The PDK used here is ASAP7 with modified .lib files: the timing, capacitance and power values were changed, while the .lef, .gds and wire RC files are unchanged. All results below are for the modified .lib, and differ from what the original PDK gives.

===== src/rtl/cpu_types_pkg.sv =====
// Shared CPU types: machine word, pipeline-latch payload width and latch FSM states.
package cpu_types_pkg;

  typedef logic [31:0] word_t;

  localparam int WORD_W       = $bits(word_t);
  // Default stage payload is two words, e.g. instruction plus pc+4.
  localparam int LATCH_DATA_W = 2 * WORD_W;

  // Occupancy states of a pipeline latch; the encoding equals the entry count.
  typedef enum logic [1:0] {
    EMPTY = 2'd0,
    ONE   = 2'd1,
    TWO   = 2'd2
  } latch_state_t;

endpackage


===== src/rtl/pipe_skid_latch_if.sv =====
// Valid/ready handshake bundle between two pipeline stages, plus flush and occupancy.
interface pipe_skid_latch_if
  import cpu_types_pkg::*;
#(
  parameter int DATA_W = LATCH_DATA_W
);

  logic              in_valid;
  logic [DATA_W-1:0] in_data;
  logic              in_ready;
  logic              out_valid;
  logic [DATA_W-1:0] out_data;
  logic              out_ready;
  logic              flush;
  logic [1:0]        count;

  // Environment side: drives the upstream payload and the downstream ready.
  modport master (
    output in_valid, in_data, out_ready, flush,
    input  in_ready, out_valid, out_data, count
  );

  // Latch side.
  modport slave (
    input  in_valid, in_data, out_ready, flush,
    output in_ready, out_valid, out_data, count
  );

endinterface


===== src/rtl/pipe_reg_slice.sv =====
// One payload register with its valid bit; clear wins over load.
module pipe_reg_slice #(
  parameter int DATA_W = 64
) (
  input  logic              clk,
  input  logic              rst_n,
  input  logic              i_clear,
  input  logic              i_load,
  input  logic [DATA_W-1:0] i_data,
  output logic              o_valid,
  output logic [DATA_W-1:0] o_data
);

  logic              r_valid;
  logic [DATA_W-1:0] r_data;

  // Entry register: clear empties and zeroes, load captures a new payload.
  always_ff @(posedge clk or negedge rst_n) begin
    // NOTE: the payload is reset too, so a drained latch presents zeros rather than stale data.
    if (!rst_n) begin
      r_valid <= 1'b0;
      r_data  <= '0;
    end else if (i_clear) begin
      // NOTE: non-blocking assignments so every flop samples pre-edge values regardless of block order.
      r_valid <= 1'b0;
      r_data  <= '0;
    end else if (i_load) begin
      r_valid <= 1'b1;
      r_data  <= i_data;
    end
  end

  assign o_valid = r_valid;
  assign o_data  = r_data;

endmodule


===== src/rtl/pipe_skid_latch.sv =====
// Pipeline stage latch: two-entry skid buffer with registered in_ready (SKID=1)
// or single-entry latch with pass-through ready (SKID=0). Flush empties it.
module pipe_skid_latch
  import cpu_types_pkg::*;
#(
  parameter int DATA_W = LATCH_DATA_W,
  parameter bit SKID   = 1'b1
) (
  input logic              CLK,
  input logic              nRST,
  pipe_skid_latch_if.slave bus
);

  latch_state_t      r_state;
  latch_state_t      w_next_state;
  logic              w_in_ready;
  logic              w_xfer_in;
  logic              w_xfer_out;
  logic              w_main_load;
  logic              w_main_clear;
  logic              w_main_from_skid;
  logic              w_skid_load;
  logic              w_skid_clear;
  logic              w_main_valid;
  logic              w_skid_valid;
  logic [DATA_W-1:0] w_main_din;
  logic [DATA_W-1:0] w_main_data;
  logic [DATA_W-1:0] w_skid_data;

  // A flush squashes the incoming payload; a consume coincident with flush still counts.
  assign w_xfer_in  = bus.in_valid && w_in_ready && !bus.flush;
  assign w_xfer_out = w_main_valid && bus.out_ready;

  // Occupancy state register.
  always_ff @(posedge CLK or negedge nRST) begin
    if (!nRST) r_state <= EMPTY;
    else       r_state <= w_next_state;
  end

  // Next occupancy from the in/out transfers; flush overrides everything.
  always_comb begin
    // NOTE: the default assignment up front covers every path, so no latch is inferred.
    w_next_state = r_state;
    case (r_state)
      EMPTY: if (w_xfer_in) w_next_state = ONE;
      ONE: begin
        if (w_xfer_out && !w_xfer_in)            w_next_state = EMPTY;
        else if (SKID && w_xfer_in && !w_xfer_out) w_next_state = TWO;
      end
      TWO:     if (w_xfer_out) w_next_state = ONE;
      default: w_next_state = EMPTY;
    endcase
    if (bus.flush) w_next_state = EMPTY;
  end

  // Entry controls: where the incoming payload lands and which entries drain.
  always_comb begin
    w_main_load      = 1'b0;
    w_main_clear     = 1'b0;
    w_main_from_skid = 1'b0;
    w_skid_load      = 1'b0;
    w_skid_clear     = 1'b0;
    case (r_state)
      EMPTY: w_main_load = w_xfer_in;
      ONE: begin
        w_main_load  = w_xfer_in && w_xfer_out;
        w_main_clear = w_xfer_out && !w_xfer_in;
        w_skid_load  = w_xfer_in && !w_xfer_out;
      end
      TWO: begin
        w_main_load      = w_xfer_out;
        w_main_from_skid = w_xfer_out;
        w_skid_clear     = w_xfer_out;
      end
      default: begin
        w_main_clear = 1'b1;
        w_skid_clear = 1'b1;
      end
    endcase
    if (bus.flush) begin
      w_main_clear = 1'b1;
      w_skid_clear = 1'b1;
    end
  end

  assign w_main_din = w_main_from_skid ? w_skid_data : bus.in_data;

  pipe_reg_slice #(.DATA_W(DATA_W)) u_main (
    .clk     (CLK),
    .rst_n   (nRST),
    .i_clear (w_main_clear),
    .i_load  (w_main_load),
    .i_data  (w_main_din),
    .o_valid (w_main_valid),
    .o_data  (w_main_data)
  );

  generate
    if (SKID) begin : g_skid
      logic r_in_ready;

      pipe_reg_slice #(.DATA_W(DATA_W)) u_skid (
        .clk     (CLK),
        .rst_n   (nRST),
        .i_clear (w_skid_clear),
        .i_load  (w_skid_load),
        .i_data  (bus.in_data),
        .o_valid (w_skid_valid),
        .o_data  (w_skid_data)
      );

      // Registered ready: low only while both entries are full, no path from out_ready.
      always_ff @(posedge CLK or negedge nRST) begin
        if (!nRST) r_in_ready <= 1'b1;
        else       r_in_ready <= (w_next_state != TWO);
      end

      assign w_in_ready = r_in_ready;
    end else begin : g_no_skid
      logic w_unused_skid_ctl;

      assign w_skid_valid      = 1'b0;
      assign w_skid_data       = '0;
      assign w_unused_skid_ctl = w_skid_load ^ w_skid_clear;
      // Single entry: accept when empty or when the held payload leaves this cycle.
      assign w_in_ready        = bus.out_ready || !w_main_valid;
    end
  endgenerate

  assign bus.in_ready  = w_in_ready;
  assign bus.out_valid = w_main_valid;
  assign bus.out_data  = w_main_valid ? w_main_data : '0;
  assign bus.count     = {1'b0, w_main_valid} + {1'b0, w_skid_valid};

endmodule


===== src/flat_wrapper.sv =====
// flat-port wrapper written by rule: the top's interface ports become plain ports
module pipe_skid_latch_flat import cpu_types_pkg::*;
#(
  parameter int DATA_W = LATCH_DATA_W,
  parameter bit SKID   = 1'b1
)
  (CLK, nRST, bus_in_valid, bus_in_data, bus_out_ready, bus_flush, bus_in_ready, bus_out_valid, bus_out_data, bus_count);
  pipe_skid_latch_if #(.DATA_W(DATA_W)) bus_i ();
  input logic CLK;
  input logic nRST;
  input wire logic [$bits(bus_i.in_valid)-1:0] bus_in_valid;
  input wire logic [$bits(bus_i.in_data)-1:0] bus_in_data;
  input wire logic [$bits(bus_i.out_ready)-1:0] bus_out_ready;
  input wire logic [$bits(bus_i.flush)-1:0] bus_flush;
  output wire logic [$bits(bus_i.in_ready)-1:0] bus_in_ready;
  output wire logic [$bits(bus_i.out_valid)-1:0] bus_out_valid;
  output wire logic [$bits(bus_i.out_data)-1:0] bus_out_data;
  output wire logic [$bits(bus_i.count)-1:0] bus_count;
  assign bus_i.in_valid = bus_in_valid;
  assign bus_i.in_data = bus_in_data;
  assign bus_i.out_ready = bus_out_ready;
  assign bus_i.flush = bus_flush;
  assign bus_in_ready = bus_i.in_ready;
  assign bus_out_valid = bus_i.out_valid;
  assign bus_out_data = bus_i.out_data;
  assign bus_count = bus_i.count;
  pipe_skid_latch #(.DATA_W(DATA_W), .SKID(SKID)) u_core (.CLK(CLK), .nRST(nRST), .bus(bus_i));
endmodule

===== config.mk =====
export PLATFORM = asap7
export DESIGN_NAME = pipe_skid_latch_flat
export DESIGN_NICKNAME = d
export VERILOG_FILES = /design/src/rtl/cpu_types_pkg.sv /design/src/rtl/pipe_skid_latch_if.sv /design/src/rtl/pipe_reg_slice.sv /design/src/rtl/pipe_skid_latch.sv /design/src/flat_wrapper.sv
export SDC_FILE = /design/constraint.sdc
export NUM_CORES = 1
export LEC_CHECK = 0
export BC_NLDM_LIB_FILES = /design/modified/asap7sc7p5t_AO_RVT_FF_nldm_211120.lib /design/modified/asap7sc7p5t_INVBUF_RVT_FF_nldm_220122.lib /design/modified/asap7sc7p5t_OA_RVT_FF_nldm_211120.lib /design/modified/asap7sc7p5t_SIMPLE_RVT_FF_nldm_211120.lib /design/modified/asap7sc7p5t_SEQ_RVT_FF_nldm_220123.lib
export BUFFER_PORTS_ARGS = -buffer_cell BUFx2_ASAP7_75t_R
export CORE_MARGIN = 1
export CORE_UTILIZATION = 40
export CORNER = BC
export DETAILED_ROUTE_END_ITERATION = 8
export PLACE_DENSITY = 0.66
export SLEW_MARGIN = 0
export SYNTH_ARGS = -nofsm -noshare
export SYNTH_HDL_FRONTEND = slang
export SYNTH_SLANG_ARGS = --single-unit
export TNS_END_PERCENT = 30

===== constraint.sdc =====
# times in ps, capacitances in fF
create_clock -name CLK -period 312 [get_ports CLK]
set_clock_uncertainty 5 [all_clocks]
set_input_delay 62.4 -clock CLK [delete_from_list [all_inputs] [get_ports CLK]]
set_output_delay 62.4 -clock CLK [all_outputs]
set_load 2 [all_outputs]

===== asap7_excerpts/config.mk =====
# Some lines of asap7/config.mk
# A value set with ?= is a default, which the design's own settings replace.
export DONT_USE_CELLS          = *x1p*_ASAP7* *xp*_ASAP7*
export DONT_USE_CELLS          += SDF* ICG*
export IO_PLACER_H             ?= M4
export IO_PLACER_V             ?= M5
export MIN_ROUTING_LAYER       ?= M2
export MIN_CLK_ROUTING_LAYER   ?= M4
export MAX_ROUTING_LAYER       ?= M7

===== asap7_excerpts/tech.lef =====
# Some lines of asap7/lef/asap7_tech_1x_201209.lef
LAYER M2
  TYPE ROUTING ;
  DIRECTION HORIZONTAL ;
  WIDTH 0.018 ;
  PITCH 0.045 0.036 ;
END M2
LAYER M3
  TYPE ROUTING ;
  DIRECTION VERTICAL ;
  PITCH 0.036 ;
  WIDTH 0.018 ;
END M3
LAYER M4
  TYPE ROUTING ;
  DIRECTION HORIZONTAL ;
  PITCH 0.048 ;
  WIDTH 0.024 ;
END M4
LAYER M5
  TYPE ROUTING ;
  DIRECTION VERTICAL ;
  PITCH 0.048 ;
  WIDTH 0.024 ;
END M5
LAYER M6
  TYPE ROUTING ;
  DIRECTION HORIZONTAL ;
  PITCH 0.064 ;
  WIDTH 0.032 ;
END M6
LAYER M7
  TYPE ROUTING ;
  DIRECTION VERTICAL ;
  PITCH 0.064 ;
  WIDTH 0.032 ;
  TYPE ROUTING ;
  DIRECTION VERTICAL ;
END M7
# Some lines of asap7/lef/asap7sc7p5t_28_R_1x_220121a.lef
SITE asap7sc7p5t
  CLASS CORE ;
  SIZE 0.054 BY 0.270 ;
END asap7sc7p5t

===== asap7_excerpts/setRC.tcl =====
# Some lines of asap7/setRC.tcl
# Resistance in kohm and capacitance in fF, per um of wire. Final timing uses extracted values instead.
set_layer_rc -layer M2 -resistance 4.62311E-02 -capacitance 1.84542E-01
set_layer_rc -layer M3 -resistance 3.63251E-02 -capacitance 1.53955E-01
set_layer_rc -layer M4 -resistance 2.03083E-02 -capacitance 1.89434E-01
set_layer_rc -layer M5 -resistance 1.93005E-02 -capacitance 1.71593E-01
set_layer_rc -layer M6 -resistance 1.18619E-02 -capacitance 1.76146E-01
set_layer_rc -layer M7 -resistance 1.25311E-02 -capacitance 1.47030E-01
set_wire_rc -signal -resistance 3.23151E-02 -capacitance 1.73323E-01
set_wire_rc -clock -resistance 5.13971E-02 -capacitance 1.44549E-01

===== asap7_excerpts/modified/cells.lib =====
/* Modified .lib (not the original ASAP7 values) */
/* An excerpt, not the whole library; the values are the modified ones that the flow read. It holds,
   for a selection of cell families, the type with the most instances after synthesis of the first
   run. Some cells of the worst setup path after synthesis of the first run are included. Some of
   that path's arcs have their delay table, with only the index points near the path's slews and
   loads. Of an arc's conditions, only those that set its delay on the path are kept. Further tables
   are examples, with their first few index points only. Units and nominal conditions, the same in
   each file, are given once. Everything else is left out. */
/* /design/modified/asap7sc7p5t_AO_RVT_FF_nldm_211120.lib (modified) */
library (asap7sc7p5t_AO_RVT_FF_nldm_211120) {
  delay_model : table_lookup;
  capacitive_load_unit (1,ff);
  leakage_power_unit : "1pW";
  time_unit : "1ps";
  voltage_unit : "1V";
  nom_voltage : 0.77;
  lu_table_template (delay_template_7x7_x1) {
    variable_1 : input_net_transition;
    variable_2 : total_output_net_capacitance;
  }
  power_lut_template (power_template_7x7_x1) {
    variable_1 : input_transition_time;
    variable_2 : total_output_net_capacitance;
  }
  cell (AO32x1_ASAP7_75t_R) {
    area : 0.11664;
    leakage_power () {
      value : 71.3234;
    }
    pin (Y) {
      direction : output;
      function : "(A1 * A2 * A3) + (B1 * B2)";
      timing () {
        related_pin : "B1";
        timing_sense : positive_unate;
        timing_type : combinational;
        when : "(A1 * A2 * !A3 * B2)";
        cell_fall (delay_template_7x7_x1) {
          index_1 ("10, 20, 40");
          index_2 ("1.44, 2.88");
          values ( \
            "38.9589, 45.5525", \
            "43.934, 50.5408", \
            "53.0406, 59.5603" \
          );
        }
      }
      internal_power () {
        related_pin : "B2";
        when : "(!A1 * !A2 * !A3 * B1)";
        rise_power (power_template_7x7_x1) {
          index_1 ("5, 10, 20");
          index_2 ("0.72, 1.44, 2.88");
          values ( \
            "0.110608, 0.114632, 0.119198", \
            "0.10746, 0.111203, 0.115734", \
            "0.104382, 0.105746, 0.110897" \
          );
        }
      }
    }
    pin (A1) {
      direction : input;
      capacitance : 0.489221;
    }
    pin (A2) {
      direction : input;
      capacitance : 0.413369;
    }
    pin (A3) {
      direction : input;
      capacitance : 0.455354;
    }
    pin (B1) {
      direction : input;
      capacitance : 0.4276;
    }
    pin (B2) {
      direction : input;
      capacitance : 0.389918;
    }
  }
  cell (AOI22x1_ASAP7_75t_R) {
    area : 0.1458;
    pin (Y) {
      direction : output;
      function : "(!A1 * !B1) + (!A1 * !B2) + (!A2 * !B1) + (!A2 * !B2)";
      timing () {
        related_pin : "B1";
        timing_sense : negative_unate;
        timing_type : combinational;
        when : "(!A1 * A2 * B2)";
        cell_rise (delay_template_7x7_x1) {
          index_1 ("20, 40");
          index_2 ("0.72, 1.44");
          values ( \
            "20.4201, 23.7386", \
            "25.3496, 29.3023" \
          );
        }
      }
    }
    pin (A1) {
      direction : input;
      capacitance : 1.05504;
    }
    pin (A2) {
      direction : input;
      capacitance : 1.17476;
    }
    pin (B1) {
      direction : input;
      capacitance : 0.970807;
    }
    pin (B2) {
      direction : input;
      capacitance : 1.09873;
    }
  }
}
/* /design/modified/asap7sc7p5t_INVBUF_RVT_FF_nldm_220122.lib (modified) */
library (asap7sc7p5t_INVBUF_RVT_FF_nldm_211120) {
  lu_table_template (delay_template_7x7_x1) {
    variable_1 : input_net_transition;
    variable_2 : total_output_net_capacitance;
  }
  cell (BUFx12f_ASAP7_75t_R) {
    area : 0.26244;
    pin (Y) {
      direction : output;
      function : "A";
      timing () {
        related_pin : "A";
        timing_sense : positive_unate;
        timing_type : combinational;
        cell_rise (delay_template_7x7_x1) {
          index_1 ("10, 20");
          index_2 ("5.76, 11.52");
          values ( \
            "20.9984, 23.9297", \
            "24.9297, 27.8949" \
          );
        }
      }
    }
    pin (A) {
      direction : input;
      capacitance : 1.95131;
    }
  }
  cell (BUFx3_ASAP7_75t_R) {
    area : 0.08748;
    leakage_power () {
      value : 96.5441;
    }
    pin (Y) {
      direction : output;
      function : "A";
    }
    pin (A) {
      direction : input;
      capacitance : 0.520135;
    }
  }
  cell (BUFx4f_ASAP7_75t_R) {
    area : 0.11664;
    pin (Y) {
      direction : output;
      function : "A";
      timing () {
        related_pin : "A";
        timing_sense : positive_unate;
        timing_type : combinational;
        cell_rise (delay_template_7x7_x1) {
          index_1 ("10, 20");
          index_2 ("2.88, 5.76, 11.52");
          values ( \
            "21.9238, 25.5502, 32.0511", \
            "26.0913, 29.7277, 36.2" \
          );
        }
      }
    }
    pin (A) {
      direction : input;
      capacitance : 0.817462;
    }
  }
  cell (BUFx6f_ASAP7_75t_R) {
    area : 0.1458;
    pin (Y) {
      direction : output;
      function : "A";
      timing () {
        related_pin : "A";
        timing_sense : positive_unate;
        timing_type : combinational;
        cell_rise (delay_template_7x7_x1) {
          index_1 ("5, 10, 20, 40");
          index_2 ("2.88, 5.76, 11.52, 23.04");
          values ( \
            "17.6638, 20.3477, 24.989, 33.5134", \
            "20.1532, 22.8236, 27.4245, 35.9455", \
            "24.1588, 26.8602, 31.481, 40.0536", \
            "29.6465, 32.4235, 37.1602, 45.7298" \
          );
        }
      }
    }
    pin (A) {
      direction : input;
      capacitance : 0.99987;
    }
  }
  cell (INVx1_ASAP7_75t_R) {
    area : 0.04374;
    leakage_power () {
      value : 17.6127;
    }
    pin (Y) {
      direction : output;
      function : "!A";
      timing () {
        related_pin : "A";
        timing_sense : negative_unate;
        timing_type : combinational;
        cell_rise (delay_template_7x7_x1) {
          index_1 ("5, 10, 20");
          index_2 ("0.72, 1.44");
          values ( \
            "4.47881, 6.18182", \
            "5.75337, 7.632", \
            "7.55712, 10.0525" \
          );
        }
      }
    }
    pin (A) {
      direction : input;
      capacitance : 0.704227;
    }
  }
}
/* /design/modified/asap7sc7p5t_OA_RVT_FF_nldm_211120.lib (modified) */
library (asap7sc7p5t_OA_RVT_FF_nldm_211120) {
  lu_table_template (delay_template_7x7_x1) {
    variable_1 : input_net_transition;
    variable_2 : total_output_net_capacitance;
  }
  cell (OA211x2_ASAP7_75t_R) {
    area : 0.11664;
    leakage_power () {
      value : 88.9947;
    }
    pin (Y) {
      direction : output;
      function : "(A1 * B * C) + (A2 * B * C)";
      timing () {
        related_pin : "A1";
        timing_sense : positive_unate;
        timing_type : combinational;
        cell_rise (delay_template_7x7_x1) {
          index_1 ("10, 20");
          index_2 ("1.44, 2.88");
          values ( \
            "19.9476, 22.6248", \
            "22.5716, 25.3139" \
          );
        }
      }
    }
    pin (A1) {
      direction : input;
      capacitance : 0.400463;
    }
    pin (A2) {
      direction : input;
      capacitance : 0.42211;
    }
    pin (B) {
      direction : input;
      capacitance : 0.323393;
    }
    pin (C) {
      direction : input;
      capacitance : 0.330973;
    }
  }
}
/* /design/modified/asap7sc7p5t_SIMPLE_RVT_FF_nldm_211120.lib (modified) */
library (asap7sc7p5t_SIMPLE_RVT_FF_nldm_250407) {
  lu_table_template (delay_template_7x7) {
    variable_1 : input_net_transition;
    variable_2 : total_output_net_capacitance;
  }
  power_lut_template (power_template_7x7) {
    variable_1 : input_transition_time;
    variable_2 : total_output_net_capacitance;
  }
  cell (AND2x2_ASAP7_75t_R) {
    area : 0.08748;
    cell_leakage_power : 65.8004;
    leakage_power () {
      value : 65.8004;
    }
    pin (Y) {
      direction : output;
      function : "(A * B)";
      timing () {
        related_pin : "A";
        timing_sense : positive_unate;
        timing_type : combinational;
        cell_rise (delay_template_7x7) {
          index_1 ("5, 10, 20");
          index_2 ("1.44, 2.88, 5.76");
          values ( \
            "14.22, 16.6549, 20.8551", \
            "15.1692, 17.6017, 21.7964", \
            "16.8631, 19.3085, 23.5156" \
          );
        }
      }
    }
    pin (A) {
      direction : input;
      capacitance : 0.508974;
    }
    pin (B) {
      direction : input;
      capacitance : 0.51931;
    }
  }
  cell (NAND2x1_ASAP7_75t_R) {
    area : 0.08748;
    cell_leakage_power : 60.6089;
    leakage_power () {
      value : 60.6089;
    }
    pin (Y) {
      direction : output;
      function : "(!A) + (!B)";
      timing () {
        related_pin : "A";
        timing_sense : negative_unate;
        timing_type : combinational;
        cell_rise (delay_template_7x7) {
          index_1 ("5, 10, 20");
          index_2 ("0.72, 1.44, 2.88");
          values ( \
            "7.36719, 9.26934, 12.9668", \
            "8.92428, 10.8378, 14.5605", \
            "11.6796, 13.9564, 17.8258" \
          );
        }
      }
    }
    pin (A) {
      direction : input;
      capacitance : 1.07898;
    }
    pin (B) {
      direction : input;
      capacitance : 1.08055;
    }
  }
  cell (NOR2x1_ASAP7_75t_R) {
    area : 0.08748;
    cell_leakage_power : 27.065;
    leakage_power () {
      value : 27.065;
    }
    pin (Y) {
      direction : output;
      function : "(!A * !B)";
      internal_power () {
        related_pin : "B";
        rise_power (power_template_7x7) {
          index_1 ("5, 10, 20");
          index_2 ("0.72, 1.44");
          values ( \
            "0.454566, 0.465071", \
            "0.442886, 0.451598", \
            "0.440822, 0.445243" \
          );
        }
      }
    }
    pin (A) {
      direction : input;
      capacitance : 0.838869;
    }
    pin (B) {
      direction : input;
      capacitance : 0.850226;
    }
  }
  cell (NOR2x2_ASAP7_75t_R) {
    area : 0.1458;
    pin (Y) {
      direction : output;
      function : "(!A * !B)";
      timing () {
        related_pin : "A";
        timing_sense : negative_unate;
        timing_type : combinational;
        cell_fall (delay_template_7x7) {
          index_1 ("10, 20, 40");
          index_2 ("1.44, 2.88");
          values ( \
            "13.2613, 16.1153", \
            "16.8235, 20.4414", \
            "21.6307, 26.3893" \
          );
        }
      }
    }
    pin (A) {
      direction : input;
      capacitance : 1.6234;
    }
    pin (B) {
      direction : input;
      capacitance : 1.71447;
    }
  }
  cell (OR4x1_ASAP7_75t_R) {
    area : 0.10206;
    cell_leakage_power : 69.6559;
    leakage_power () {
      value : 69.6559;
    }
    pin (Y) {
      direction : output;
      function : "(A) + (B) + (C) + (D)";
      timing () {
        related_pin : "A";
        timing_sense : positive_unate;
        timing_type : combinational;
        cell_rise (delay_template_7x7) {
          index_1 ("5, 10, 20");
          index_2 ("0.72, 1.44, 2.88");
          values ( \
            "15.8085, 19.0725, 25.1939", \
            "18.0672, 21.3352, 27.4745", \
            "21.1809, 24.514, 30.7056" \
          );
        }
      }
    }
    pin (A) {
      direction : input;
      capacitance : 0.676638;
    }
    pin (B) {
      direction : input;
      capacitance : 0.632054;
    }
    pin (C) {
      direction : input;
      capacitance : 0.630704;
    }
    pin (D) {
      direction : input;
      capacitance : 0.649356;
    }
  }
  cell (TIEHIx1_ASAP7_75t_R) {
    area : 0.04374;
    cell_leakage_power : 0.890791;
    leakage_power () {
      value : 0.890791;
    }
    pin (H) {
      direction : output;
      function : "1";
    }
  }
  cell (XOR2x2_ASAP7_75t_R) {
    area : 0.16038;
    cell_leakage_power : 99.3636;
    leakage_power () {
      value : 99.3636;
    }
    pin (Y) {
      direction : output;
      function : "(A * !B) + (!A * B)";
      timing () {
        related_pin : "A";
        timing_sense : non_unate;
        timing_type : combinational;
        cell_rise (delay_template_7x7) {
          index_1 ("5, 10");
          index_2 ("1.44, 2.88");
          values ( \
            "27.6957, 30.7953", \
            "29.4549, 32.5595" \
          );
        }
      }
    }
    pin (A) {
      direction : input;
      capacitance : 0.926118;
    }
    pin (B) {
      direction : input;
      capacitance : 1.00602;
    }
  }
}
/* /design/modified/asap7sc7p5t_SEQ_RVT_FF_nldm_220123.lib (modified) */
library (asap7sc7p5t_SEQ_RVT_FF_nldm_220123) {
  lu_table_template (delay_template_7x7) {
    variable_1 : input_net_transition;
    variable_2 : total_output_net_capacitance;
  }
  power_lut_template (passive_power_template_7x1) {
    variable_1 : input_transition_time;
  }
  cell (DFFASRHQNx1_ASAP7_75t_R) {
    area : 0.37908;
    leakage_power () {
      value : 137.283;
    }
    pin (QN) {
      direction : output;
      function : "IQN";
      timing () {
        related_pin : "CLK";
        timing_sense : non_unate;
        timing_type : rising_edge;
        cell_rise (delay_template_7x7) {
          index_1 ("5, 10, 20");
          index_2 ("0.72, 1.44, 2.88");
          values ( \
            "48.7659, 53.4281, 61.1231", \
            "50.7659, 55.4413, 63.1401", \
            "54.3402, 59.0161, 66.7143" \
          );
        }
      }
    }
    pin (CLK) {
      direction : input;
      capacitance : 0.513215;
      internal_power () {
        when : "(!D * !RESETN * !SETN * !QN)";
        rise_power (passive_power_template_7x1) {
          index_1 ("5, 10");
          values ( \
            "0.38802, 0.382406" \
          );
        }
      }
    }
    pin (D) {
      direction : input;
      capacitance : 0.635898;
    }
    pin (RESETN) {
      direction : input;
      capacitance : 0.818967;
    }
    pin (SETN) {
      direction : input;
      capacitance : 1.18775;
    }
    ff (IQN,IQNN) {
      clear : "!SETN";
      clocked_on : "CLK";
      next_state : "!D";
      preset : "!RESETN";
    }
  }
}

The following results are with the modified .lib, not the original.
### Cells and area after synthesis of the first run, for the excerpt's cell types

Instances and area:

| cell type | number | area of all instances (um2) |
|---|---|---|
| DFFASRHQNx1 | 133 | 50.418 |
| NOR2x1 | 131 | 11.460 |
| BUFx3 | 74 | 6.474 |
| INVx1 | 71 | 3.106 |
| AO32x1 | 66 | 7.698 |
| OA211x2 | 66 | 7.698 |
| NAND2x1 | 62 | 5.424 |
| AND2x2 | 7 | 0.612 |
| BUFx4f | 6 | 0.700 |
| BUFx6f | 3 | 0.437 |
| OR4x1 | 2 | 0.204 |
| BUFx12f | 1 | 0.262 |
| XOR2x2 | 1 | 0.160 |
| AOI22x1 | 1 | 0.146 |
| NOR2x2 | 1 | 0.146 |
| TIEHIx1 | 1 | 0.044 |
| types not in the excerpt (10) | 121 | 10.308 |
| total | 747 | 105.297 |

### Worst setup path after synthesis of the first run, arc by arc

OpenSTA, ideal clock, no wires.

| launch | value |
|---|---|
| path type | in2reg |
| input arrival | 62.4 ps |

Arc by arc:

| cell type | timing arc | edges | slew at the input (ps) | fanout | load (fF) | arc delay (ps) | output arrival (ps) |
|---|---|---|---|---|---|---|---|
| BUFx6f | A -> Y | rise -> rise | 0.0 | 6 | 5.81 | 17.9 | 80.3 |
| NOR2x2 | A -> Y | rise -> fall | 14.4 | 5 | 2.31 | 16.8 | 97.1 |
| AO32x1 | B1 -> Y | fall -> fall | 22.8 | 3 | 1.92 | 47.4 | 144.5 |
| AOI22x1 | B1 -> Y | fall -> rise | 23.1 | 1 | 1.00 | 22.5 | 167.0 |
| BUFx6f | A -> Y | rise -> rise | 26.1 | 7 | 5.07 | 27.9 | 194.9 |
| BUFx12f | A -> Y | rise -> rise | 14.2 | 10 | 9.22 | 24.4 | 219.3 |
| BUFx4f | A -> Y | rise -> rise | 14.5 | 10 | 3.97 | 25.2 | 244.5 |
| OA211x2 | A1 -> Y | rise -> rise | 14.8 | 1 | 0.52 | 19.5 | 264.0 |
| BUFx3 | A -> Y | rise -> rise | 7.2 | 1 | 0.64 | 17.9 | 281.9 |

| end of the path | value |
|---|---|
| arrival | 281.9 ps |
| data required time | 287.5 ps |
| setup slack | 5.6 ps |

The following results are with the modified .lib, not the original.
==> implementation parameters, run 1 <==
Parameter                              Value

Status
  Result of the run ... finished with violations
  Violations in the final reports ... setup timing

Synth
  Netlist area before placement ... 105 um^2
  Sequential area share after synthesis ... 47.9%
  Cells after synthesis ... 747
  Main synth FF type ... DFFASRHQNx1_ASAP7_75t_R
  Mean area per synthesized cell ... 0.141 um^2
  Async set or reset register ratio after synthesis ... 100%
  Cells taking the most area after synthesis ... DFFASRHQNx1_ASAP7_75t_R (48%), NOR2x1_ASAP7_75t_R (11%), AO32x1_ASAP7_75t_R (7.3%)
  Most frequent cells after synthesis ... DFFASRHQNx1_ASAP7_75t_R (133), NOR2x1_ASAP7_75t_R (131), BUFx3_ASAP7_75t_R (74)
  Area share of the leading cell type in the synthesized netlist ... 47.9%
  Unique cell type count in the Yosys netlist ... 26
  Count leader, synth ... DFFASRHQNx1_ASAP7_75t_R
  Count of yosys warnings during synthesis ... 1
  Leading area contributor after synthesis ... DFFASRHQNx1_ASAP7_75t_R
  Number of flip-flops and latches in the synthesized netlist ... 133

Setup path
  Worst Setup Start Kind ... register
  Worst Path Arrival ... 276 ps
  Delay-heaviest family, CP ... buffers and inverters
  Buffers & Inverters on Critical Path ... 3
  Critical path start-end classification ... register to primary output
  Crit-path cells ... BUFx6f, BUFx16f, XOR2x2, BUFx6f
  Crit path capture type ... primary output
  Slowest stage cell on the critical path ... DFFASRHQNx1_ASAP7_75t_R
  Slowest stage delay, CP ... 64 ps
  Maximum fanout along the worst path ... 7
  Cell seen most often among critical-path stages ... BUFx6f_ASAP7_75t_R
  Required @ worst endpoint ... 245 ps

Floorplanning
  Placement row count ... 59
  Effective utilization at floorplan ... 40.9%
  Horiz. Die Dim ... 18.2 um
  Height of the chip ... 18.2 um
  Core Box Area ... 257 um^2
  Die outline area ... 332 um^2
  IO Count ... 137

Clock network
  Clock latency on the worst-skew pair ... 95 ps
  Clock tree from TritonCTS ... built
  CTS root buf ... BUFx4_ASAP7_75t_R
  Clock transition at path regs ... 19 ps
  Inserted Clock Buffers ... 17
  TritonCTS sink count ... 133
  Maximum buffer depth of the clock tree ... 2
  # H-tree levels ... 4

Pwr
  Sequential fraction of design power ... 38.3%
  Total power density per cell area ... 11100 mW/mm^2
  Maximum VDD drop ... 3.55 mV
  Switching portion of total power ... 30.5%
  Switching power summed over all nets ... 0.000439 W
  Internal power contribution ... 0.000999 W
  Static Leak ... 45.6 nW
  Proportion of power drawn by combinational gates ... 19.0%
  Portion of total power attributed to the clock network ... 42.7%
  Post-layout power ... 0.00144 W

Timing
  Slew at the pin closest to its max-slew limit ... 124 ps
  Fmax ... 2910 MHz
  Time the worst path needs with I/O delays and setup ... 343 ps
  Final setup slack of the worst path ... -31.1 ps
  Number of setup violations in the final report ... 125
  Worst max-slew margin expressed relative to the limit ... 61.2%
  Final cycle utilization of the critical path ... 110%
  RSZ-0062 raised after global routing ... yes
  Count of endpoints failing hold in the final timing report ... 0
  Worst hold slack ... 5.62 ps
  Number of max-slew violations in the final report ... 0

Finish
  Synthesis-to-finish area growth ... 23.1%
  Share of post-route cells with drive strength above 1 ... 35.1%
  Count of placed standard cells in the final layout, fillers left out ... 1144
  Net count reported at finish ... 1083
  Cell area after layout ... 130 um^2
  Filler cells ... 1351
  Count of antenna diodes in the layout ... 0

Place
  PortBufs ... 136
  Sum of net half-perimeters after detailed placement ... 1430 um
  Last weighted congestion value of the routability-driven placer ... 0.532
  Dpl cell area ... 117 um^2
  Placed insts ... 1038

GRT
  Number of global-route vias before repair ... 7090
  Total routing usage reported by global routing ... 8.27%
  Pin count of the biggest net entering global routing ... 66
  Remaining global-route overflow ... 0
  Wire length of the first global-routing pass ... 3500 um

Route
  Number of design-rule violations left by the first detailed-router iteration ... 192
  Sum of routed wire length over all layers ... 2210 um
  Number of nets still failing antenna checks after routing ... 0
  Router iterations before antenna repair ... 4
  Per-cell via count in the routed design ... 6.52
  # DRC ... 0
  Total vias in the final route ... 7457
  Average wire per cell in the routed design ... 1.93 um

Flow run
  Number of max-cap violations ... 0

Hold path
  Worst hold path class ... input port to register
## per-layer routing
metal	vias up	track usage, %	part of all wire (%)	wire, um
M1	2870	-	-	-
M7	-	0	0	0
M2	4106	18.1	36	804
M6	0	0	0	0
M5	0	2.81	4.5	99
M3	385	17.0	50	1110
M4	96	2.67	8.7	192
## flip-flops by register name, indices dropped and copies added, names as in the netlist
signal,flops
u_core.bus.in_ready,1
u_core.g_skid.u_skid.o_data,64
u_core.r_state,2
u_core.u_main.o_data,64
u_core.u_main.o_valid,1
u_core.g_skid.u_skid.o_valid,1
## through the flow
stage          setup slack [ps]  setup TNS (ps)  util (%)
2_1_floorplan              5.62               0         -
3_3_place_gp               11.6               0      45.6
3_5_place_dp               8.02               0      45.6
4_1_cts                   -31.7           -1664      50.1
5_1_grt                   -42.1           -3474      50.4
6_report                  -31.1           -2182      50.4
## cell type report
class | instances | area [um^2] | share of cell area [%]
Sequential cell | 133 | 50.4 | 38.9
Clock inverter | 12 | 0.977 | 0.754
Multi-Input combinational cell | 415 | 41.0 | 31.7
Clock buffer | 19 | 3.69 | 2.85
Inverter | 72 | 3.16 | 2.44
Timing Repair Buffer | 242 | 21.1 | 16.3
Tie cell | 133 | 5.82 | 4.49
Tap cell | 118 | 3.44 | 2.65
## what timing repair did
item	CTS	global route
gates resized for setup	48	13
setup buffers	4	1
pin swaps	1	5
hold buffers	65	1
endpoints found under the hold margin	93	2
cloned	4	0
setup endpoints to repair	66	159
## power groups by stage
| stage | sequential (W) | combinational, W | clock, W |
|---|---|---|---|
| 6_report | 0.000551 | 0.000273 | 0.000614 |
| 5_1_grt | 0.000553 | 0.000289 | 0.000644 |
| 4_1_cts | 0.000551 | 0.000270 | 0.000624 |
| 3_5_place_dp | 0.000566 | 0.000238 | 0 |
| 3_3_place_gp | 0.000566 | 0.000237 | 0 |
| 2_1_floorplan | 0.000562 | 0.000211 | 0 |
## worst paths after layout
path,startpoint,to,slack [ps],depth (start not counted)
max,u_core.u_main.o_valid,bus_count[0],-31,4
min,bus_flush,u_core.g_skid.u_skid.o_valid,6,3
max reg2reg,u_core.u_main.o_valid,u_core.u_main.o_data[5],-20,7
min reg2reg,u_core.g_skid.u_skid.o_data[20],u_core.g_skid.u_skid.o_data[20],58,2
max in group asynchronous,nRST,u_core.g_skid.u_skid.o_data[39],171,4
min in group asynchronous,nRST,u_core.u_main.o_data[19],15,3
## layout by cell type (no fill, tap or decap), types with 2 or more instances in the layout
cell type | Yosys | routed
AND2x2_ASAP7_75t_R | 7 | 6
AO21x1_ASAP7_75t_R | 65 | 65
AO32x1_ASAP7_75t_R | 66 | 66
AOI21x1_ASAP7_75t_R | 2 | 2
BUFx10_ASAP7_75t_R | 0 | 19
BUFx12f_ASAP7_75t_R | 1 | 3
BUFx2_ASAP7_75t_R | 42 | 170
BUFx3_ASAP7_75t_R | 74 | 44
BUFx4_ASAP7_75t_R | 0 | 2
BUFx6f_ASAP7_75t_R | 3 | 20
DFFASRHQNx1_ASAP7_75t_R | 133 | 133
INVx1_ASAP7_75t_R | 71 | 71
INVx2_ASAP7_75t_R | 1 | 2
INVx3_ASAP7_75t_R | 0 | 6
INVx4_ASAP7_75t_R | 0 | 2
INVx5_ASAP7_75t_R | 0 | 3
NAND2x1_ASAP7_75t_R | 62 | 62
NOR2x1_ASAP7_75t_R | 131 | 127
NOR2x2_ASAP7_75t_R | 1 | 5
NOR3x1_ASAP7_75t_R | 2 | 2
OA211x2_ASAP7_75t_R | 66 | 66
OA21x2_ASAP7_75t_R | 5 | 5
TIEHIx1_ASAP7_75t_R | 1 | 133
## worst min-delay path, stage by stage
cell,delay [ps]
BUFx2_ASAP7_75t_R,19
BUFx3_ASAP7_75t_R,27
AOI21x1_ASAP7_75t_R,12
## cell families (layout without fill, tap and decap cells)
kind of cell / count (synthesis) / in the layout / share of synthesized area [%]
and+or+nand+nor: 208 / 208 / 17.5
other: 1 / 133 / 0.0415
DFF: 133 / 133 / 47.9
xor gates and xnor gates: 1 / 1 / 0.152
buffers and inverters: 198 / 345 / 13.4
AOI/OAI and AO/OA: 206 / 206 / 21.0
Note: power is estimated with default switching activity, not from simulation.
==> run 2, diff against run 1 <==
--- a/constraint.sdc
+++ b/constraint.sdc
@@ -5,2 +5,2 @@
 set_output_delay 62.4 -clock CLK [all_outputs]
-set_load 2 [all_outputs]
+set_load 5 [all_outputs]
The following results are with the modified .lib, not the original.
==> run 2 against run 1 <==
- the flow still finishes with violations (setup timing)
- worst setup slack got worse by 6.0 ps
- via count up 2.0%
- cell count grew 2.1%
- sequential power barely moved
- largest cell class unchanged
- largest power group unchanged
- highest routed layer unchanged
==> implementation parameters, run 2 (synthesized netlist as in run 1, its figures left out) <==
Parameter                              Value

Route
  Average wire per cell in the routed design ... 1.99 um (was 1.93 um)
  Per-cell via count in the routed design ... 6.51 (was 6.52)
  Total vias in the final route ... 7607 (was 7457)
  Number of design-rule violations left by the first detailed-router iteration ... 173 (was 192)
  Sum of routed wire length over all layers ... 2330 um (was 2210 um)
  # DRC ... 0 (unchanged)
  Router iterations before antenna repair ... 4 (unchanged)
  Number of nets still failing antenna checks after routing ... 0 (unchanged)

GRT
  Wire length of the first global-routing pass ... 3460 um (was 3500 um)
  Total routing usage reported by global routing ... 8.13% (was 8.27%)
  Pin count of the biggest net entering global routing ... 66 (unchanged)
  Remaining global-route overflow ... 0 (unchanged)
  Number of global-route vias before repair ... 7006 (was 7090)

Pwr
  Total power density per cell area ... 10700 mW/mm^2 (was 11100 mW/mm^2)
  Maximum VDD drop ... 3.73 mV (was 3.55 mV)
  Static Leak ... 54.4 nW (was 45.6 nW)
  Post-layout power ... 0.00148 W (was 0.00144 W)

Setup path
  Maximum fanout along the worst path ... 19 (was 7)
  Crit path capture type ... register (was primary output)
  Critical path start-end classification ... register to register (was register to primary output)
  Worst Path Arrival ... 418 ps (was 276 ps)
  Required @ worst endpoint ... 381 ps (was 245 ps)
  Worst Setup Start Kind ... register (unchanged)

Timing
  Time the worst path needs with I/O delays and setup ... 349 ps (was 343 ps)
  Slew at the pin closest to its max-slew limit ... 114 ps (was 124 ps)
  Count of endpoints failing hold in the final timing report ... 0 (unchanged)
  Final setup slack of the worst path ... -37.1 ps (was -31.1 ps)
  Fmax ... 2860 MHz (was 2910 MHz)
  Number of setup violations in the final report ... 195 (was 125)
  Worst hold slack ... 5.82 ps (was 5.62 ps)
  RSZ-0062 raised after global routing ... yes (unchanged)
  Final cycle utilization of the critical path ... 112% (was 110%)
  Number of max-slew violations in the final report ... 0 (unchanged)
  Worst max-slew margin expressed relative to the limit ... 64.3% (was 61.2%)

Clock network
  Inserted Clock Buffers ... 17 (unchanged)
  # H-tree levels ... 4 (unchanged)
  Clock tree from TritonCTS ... built (unchanged)
  CTS root buf ... BUFx4_ASAP7_75t_R (unchanged)
  TritonCTS sink count ... 133 (unchanged)
  Clock transition at path regs ... 19 ps (about the same)
  Maximum buffer depth of the clock tree ... 2 (unchanged)
  Clock latency on the worst-skew pair ... 93 ps (was 95 ps)

Place
  PortBufs ... 136 (unchanged)
  Sum of net half-perimeters after detailed placement ... 1440 um (was 1430 um)
  Last weighted congestion value of the routability-driven placer ... 0.537 (was 0.532)
  Dpl cell area ... 117 um^2 (about the same)

Floorplanning
  Placement row count ... 59 (unchanged)
  Effective utilization at floorplan ... 40.9% (unchanged)
  Die outline area ... 332 um^2 (unchanged)
  Height of the chip ... 18.2 um (unchanged)
  Horiz. Die Dim ... 18.2 um (unchanged)
  IO Count ... 137 (unchanged)
  Core Box Area ... 257 um^2 (unchanged)

Finish
  Cell area after layout ... 138 um^2 (was 130 um^2)
  Synthesis-to-finish area growth ... 30.8% (was 23.1%)
  Most common library cell in the layout ignoring fill and taps ... BUFx2_ASAP7_75t_R (unchanged)
  Leading cell types in the layout, fill and taps excluded ... BUFx2_ASAP7_75t_R (135), DFFASRHQNx1_ASAP7_75t_R (133), TIEHIx1_ASAP7_75t_R (133), NOR2x1_ASAP7_75t_R (113), BUFx6f_ASAP7_75t_R (80) (was BUFx2_ASAP7_75t_R (170), DFFASRHQNx1_ASAP7_75t_R (133), TIEHIx1_ASAP7_75t_R (133), NOR2x1_ASAP7_75t_R (127), INVx1_ASAP7_75t_R (71))
  Share of post-route cells with drive strength above 1 ... 37.9% (was 35.1%)
  Count of antenna diodes in the layout ... 0 (unchanged)
  Net count reported at finish ... 1106 (was 1083)

Hold path
  Worst hold path class ... input port to register (unchanged)

Status
  Result of the run ... finished with violations (unchanged)
  Violations in the final reports ... setup timing (unchanged)

Flow run
  Number of max-cap violations ... 0 (unchanged)
## run 2: cell type report
cell class,count,area (um^2)
multi-input cells,416,41.9
clock buffers,17,3.37
fillers,1330,119
well taps,118,3.44
inverters,72,3.16
repair buffers,264,28.1
tie cells,133,5.82
flip-flops and latches,133,50.4
clock inverters,15,1.47
## run 2: repair_timing
| action | 4_1_cts | 5_1_grt |
|---|---|---|
| cloned | 2 | 12 |
| hold buffers | 65 | 1 |
| setup buffers | 4 | 14 |
| endpoints found under the hold margin | 93 | 8 |
| resized for setup | 138 | 60 |
| endpoints found under the setup margin | 66 | 196 |
| pin swaps | 3 | 21 |
## run 2: path summary, 6_finish.rpt
check                                                 from                               to  slack, ps  cells past startpoint
setup / recovery                     u_core.u_main.o_valid         u_core.u_main.o_data[61]        -37                      9
hold / removal                                   bus_flush     u_core.g_skid.u_skid.o_valid          6                      3
setup reg to reg                     u_core.u_main.o_valid         u_core.u_main.o_data[61]        -37                      9
hold reg to reg            u_core.g_skid.u_skid.o_data[41]  u_core.g_skid.u_skid.o_data[41]         59                      2
max in group asynchronous                             nRST  u_core.g_skid.u_skid.o_data[39]        171                      4
min in group asynchronous                             nRST         u_core.u_main.o_data[15]         20                      3
## run 2: per-layer routing
layer,track usage (%),wire length (um)
M2,18.3,868
M3,16.3,1180
M4,2.22,172
M5,3.19,104
M6,0,0
M7,0,0
## run 2: metrics by stage
step / setup slack, ps / instances / utilization [%] / TNS (ps)
final: -37.1 / 1168 / 53.6 / -4758
after global routing: -44.1 / 1168 / 53.6 / -6477
after CTS: -42.7 / 1142 / 51.6 / -6490
after detailed placement: 10.3 / 1039 / 45.6 / 0
after global placement: 11.3 / 1039 / 45.6 / 0
after floorplan: 5.62 / 879 / - / 0
## run 2: power breakdown
part | leakage (nW) | total (W) | internal [W] | switching, W
Clock | 2.87 | 0.000613 | 0.000326 | 0.000287
Sequential | 9.91 | 0.000553 | 0.000520 | 0.0000329
Combinational | 41.6 | 0.000311 | 0.000155 | 0.000156
## run 2: critical path, cell delays in order (launching register included)
cell                     delay (ps)
DFFASRHQNx1_ASAP7_75t_R          64
BUFx3_ASAP7_75t_R                34
BUFx6f_ASAP7_75t_R               23
BUFx3_ASAP7_75t_R                26
OR4x2_ASAP7_75t_R                54
BUFx6f_ASAP7_75t_R               32
BUFx6f_ASAP7_75t_R               35
NOR2x1_ASAP7_75t_R               15
AO21x1_ASAP7_75t_R               21
OA211x2_ASAP7_75t_R              18
==> run 3, diff against run 2 <==
Settings changed: CORE_ASPECT_RATIO set to 1.2, GPL_ROUTABILITY_DRIVEN set to 0.
The following results are with the modified .lib, not the original.
==> run 3 against run 2 <==
- the flow still finishes with violations (setup timing)
- total power decreased by 1.1%
- utilization decreased by 2.1 points
- sequential share of layout area increased by 1.3 points
- sequential power about the same
- maximum frequency increased by 2.8%
- critical path depth decreased by 5
- routed wire length decreased by 5.0%
- critical path type is now register to primary output
- largest power group unchanged
- highest routed layer unchanged
==> implementation parameters, run 3 (synthesized netlist as in run 1, its figures left out) <==
Parameter                              Value

Hold path
  Worst hold path class ... input port to asynchronous set/reset pin (was input port to register)

Setup path
  Reg2reg start ... u_core.u_main.o_valid (unchanged)
  Crit-path cells ... BUFx6f, BUFx12f, NOR2x1, BUFx6f (was BUFx3, BUFx6f, BUFx3, OR4x2, BUFx6f, BUFx6f, NOR2x1, AO21x1, OA211x2)
  Buffers & Inverters on Critical Path ... 3 (was 5)
  Cell seen most often among critical-path stages ... BUFx6f_ASAP7_75t_R (unchanged)
  Required @ worst endpoint ... 245 ps (was 381 ps)
  Maximum fanout along the worst path ... 18 (was 19)
  Critical path start-end classification ... register to primary output (was register to register)
  Worst Path Arrival ... 272 ps (was 418 ps)
  Slowest stage delay, CP ... 59 ps (was 64 ps)
  Worst Setup Start Kind ... register (unchanged)
  Slowest stage cell on the critical path ... DFFASRHQNx1_ASAP7_75t_R (unchanged)
  Delay-heaviest family, CP ... buffers and inverters (unchanged)
  Critical path origin ... u_core.u_main.o_valid (unchanged)
  Crit path capture type ... primary output (was register)

GRT
  Remaining global-route overflow ... 0 (unchanged)
  Number of global-route vias before repair ... 7032 (was 7006)
  Wire length of the first global-routing pass ... 3500 um (was 3460 um)
  Total routing usage reported by global routing ... 8.24% (was 8.13%)
  Pin count of the biggest net entering global routing ... 66 (unchanged)

Timing
  Number of max-slew violations in the final report ... 0 (unchanged)
  Fmax ... 2940 MHz (was 2860 MHz)
  Slew at the pin closest to its max-slew limit ... 127 ps (was 114 ps)
  Count of endpoints failing hold in the final timing report ... 0 (unchanged)
  Worst max-slew margin expressed relative to the limit ... 60.2% (was 64.3%)
  Time the worst path needs with I/O delays and setup ... 340 ps (was 349 ps)
  Final setup slack of the worst path ... -27.7 ps (was -37.1 ps)
  RSZ-0062 raised after global routing ... yes (unchanged)
  TNS Setup ... -1939 ps (was -4758 ps)
  Final cycle utilization of the critical path ... 109% (was 112%)
  Number of setup violations in the final report ... 127 (was 195)

Route
  Average wire per cell in the routed design ... 1.91 um (was 1.99 um)
  Total length of routed M4 wires ... 183 um (was 172 um)
  Total routed wire length on the M2 layer ... 762 um (was 868 um)
  Routed wire length on M3 ... 1170 um (was 1180 um)
  Sum of routed wire length over all layers ... 2210 um (was 2330 um)
  Number of nets still failing antenna checks after routing ... 0 (unchanged)
  Router iterations before antenna repair ... 4 (unchanged)
  # DRC ... 0 (unchanged)
  Number of design-rule violations left by the first detailed-router iteration ... 163 (was 173)
  Per-cell via count in the routed design ... 6.45 (was 6.51)
  Total vias in the final route ... 7455 (was 7607)

Flow run
  Number of max-cap violations ... 0 (unchanged)

Pwr
  Internal power contribution ... 0.00101 W (was 0.00100 W)
  Maximum VDD drop ... 4.08 mV (was 3.73 mV)
  Switching power summed over all nets ... 0.000455 W (was 0.000475 W)
  Total power density per cell area ... 11000 mW/mm^2 (was 10700 mW/mm^2)
  Proportion of power drawn by combinational gates ... 20.0% (was 21.1%)
  Sequential fraction of design power ... 37.9% (was 37.4%)
  Switching portion of total power ... 31.2% (was 32.2%)
  Static Leak ... 49.4 nW (was 54.4 nW)
  Portion of total power attributed to the clock network ... 42.2% (was 41.5%)

Clock network
  Maximum buffer depth of the clock tree ... 2 (unchanged)
  Clock transition at path regs ... 19 ps (about the same)
  Clock latency on the worst-skew pair ... 97 ps (was 93 ps)
  Inserted Clock Buffers ... 17 (unchanged)
  TritonCTS sink count ... 133 (unchanged)
  Clock tree from TritonCTS ... built (unchanged)
  # H-tree levels ... 4 (unchanged)
  CTS root buf ... BUFx4_ASAP7_75t_R (unchanged)

Place
  Placed insts ... 1052 (was 1039)
  Dpl cell area ... 118 um^2 (was 117 um^2)
  PortBufs ... 136 (unchanged)
  Sum of net half-perimeters after detailed placement ... 1480 um (was 1440 um)
  Pre-CTS WS ... 5.89 ps (was 10.3 ps)

Finish
  Share of post-route cells with drive strength above 1 ... 35.8% (was 37.9%)
  Leading cell types in the layout, fill and taps excluded ... BUFx2_ASAP7_75t_R (136), DFFASRHQNx1_ASAP7_75t_R (133), TIEHIx1_ASAP7_75t_R (133), NOR2x1_ASAP7_75t_R (120), INVx1_ASAP7_75t_R (71) (was BUFx2_ASAP7_75t_R (135), DFFASRHQNx1_ASAP7_75t_R (133), TIEHIx1_ASAP7_75t_R (133), NOR2x1_ASAP7_75t_R (113), BUFx6f_ASAP7_75t_R (80))
  Cell area after layout ... 133 um^2 (was 138 um^2)
  Synthesis-to-finish area growth ... 26.5% (was 30.8%)
  Count of placed standard cells in the final layout, fillers left out ... 1156 (was 1168)
  Most common library cell in the layout ignoring fill and taps ... BUFx2_ASAP7_75t_R (unchanged)
  Net count reported at finish ... 1083 (was 1106)
  Final design utilization ... 51.5% (was 53.6%)
  Count of antenna diodes in the layout ... 0 (unchanged)
  Filler cells ... 1336 (was 1330)

Floorplanning
  Die outline area ... 332 um^2 (about the same)
  Effective utilization at floorplan ... 40.7% (was 40.9%)
  Height of the chip ... 19.8 um (was 18.2 um)
  Placement row count ... 65 (was 59)
  IO Count ... 137 (unchanged)
  Horiz. Die Dim ... 16.8 um (was 18.2 um)
  Core Box Area ... 259 um^2 (was 257 um^2)

Status
  Result of the run ... finished with violations (unchanged)
  Violations in the final reports ... setup timing (unchanged)
## run 3: cell count changes in the layout (fill, tap and decap cells not counted), sizes merged
cell | before | now
NOR2 | 133 | 132
BUF | 281 | 261
INV | 86 | 84
CKINVDC | 1 | 0
## run 3: power by group through the flow
stage | Sequential (W) | Combinational [W] | Clock, W
3_5_place_dp | 0.000567 | 0.000251 | 0
5_1_grt | 0.000555 | 0.000307 | 0.000647
6_report | 0.000553 | 0.000292 | 0.000616
3_3_place_gp | 0.000567 | 0.000249 | 0
2_1_floorplan | 0.000562 | 0.000222 | 0
4_1_cts | 0.000553 | 0.000291 | 0.000625
## run 3: repair_timing
| action | 4_1_cts | 5_1_grt |
|---|---|---|
| endpoints found under the hold margin | 96 | 2 |
| setup buffers | 3 | 0 |
| resized for setup | 138 | 6 |
| setup endpoints to repair | 66 | 176 |
| hold buffers | 65 | 2 |
| cloned | 3 | 0 |
| pin swaps | 0 | 16 |
## run 3: path summary, 6_finish.rpt
kind	to	slack [ps]	depth (start not counted)
worst max-delay path	bus_out_data[11]	-28	4
worst min-delay path	u_core.u_main.o_data[22]	2	2
worst max register to register	u_core.u_main.o_data[12]	-19	7
worst min register to register	u_core.g_skid.u_skid.o_data[20]	58	2
max in group asynchronous	u_core.g_skid.u_skid.o_data[7]	193	3
min in group CLK	u_core.g_skid.u_skid.o_valid	5	3
## run 3: per-stage QoR
step / total power [W] / hold slack (ps)
2_1_floorplan: 0.000783 / 23.4
6_report: 0.00146 / 2.15
3_5_place_dp: 0.000818 / 58.2
4_1_cts: 0.00147 / 3.55
5_1_grt: 0.00151 / 0.00251
3_3_place_gp: 0.000816 / 57.2
## run 3: layer usage
layer | global-route usage [%] | share of wire [%]
M2 | 16.7 | 34
M5 | 2.84 | 4.4
M7 | 0 | 0
M3 | 17.9 | 53
M6 | 0 | 0
M4 | 2.58 | 8.3
## run 3: area by class of cell
| cell class | instances | area (um^2) | share of cell area, % |
|---|---|---|---|
| Sequential cell | 133 | 50.4 | 37.9 |
| Multi-Input combinational cell | 415 | 41.5 | 31.1 |
| Timing Repair Buffer | 242 | 23.9 | 17.9 |
| Tie cell | 133 | 5.82 | 4.37 |
| Tap cell | 130 | 3.79 | 2.85 |
| Clock buffer | 19 | 3.69 | 2.77 |
| Inverter | 72 | 3.16 | 2.38 |
| Clock inverter | 12 | 0.991 | 0.744 |
## run 3: worst reg2reg max path: cells and delay by family (launching register included)
kind,cells,stage delay (ps)
AO/OA/AOI/OAI,2,43
AND/OR/NAND/NOR,2,96
buffers and inverters,3,108
flip-flops,1,59
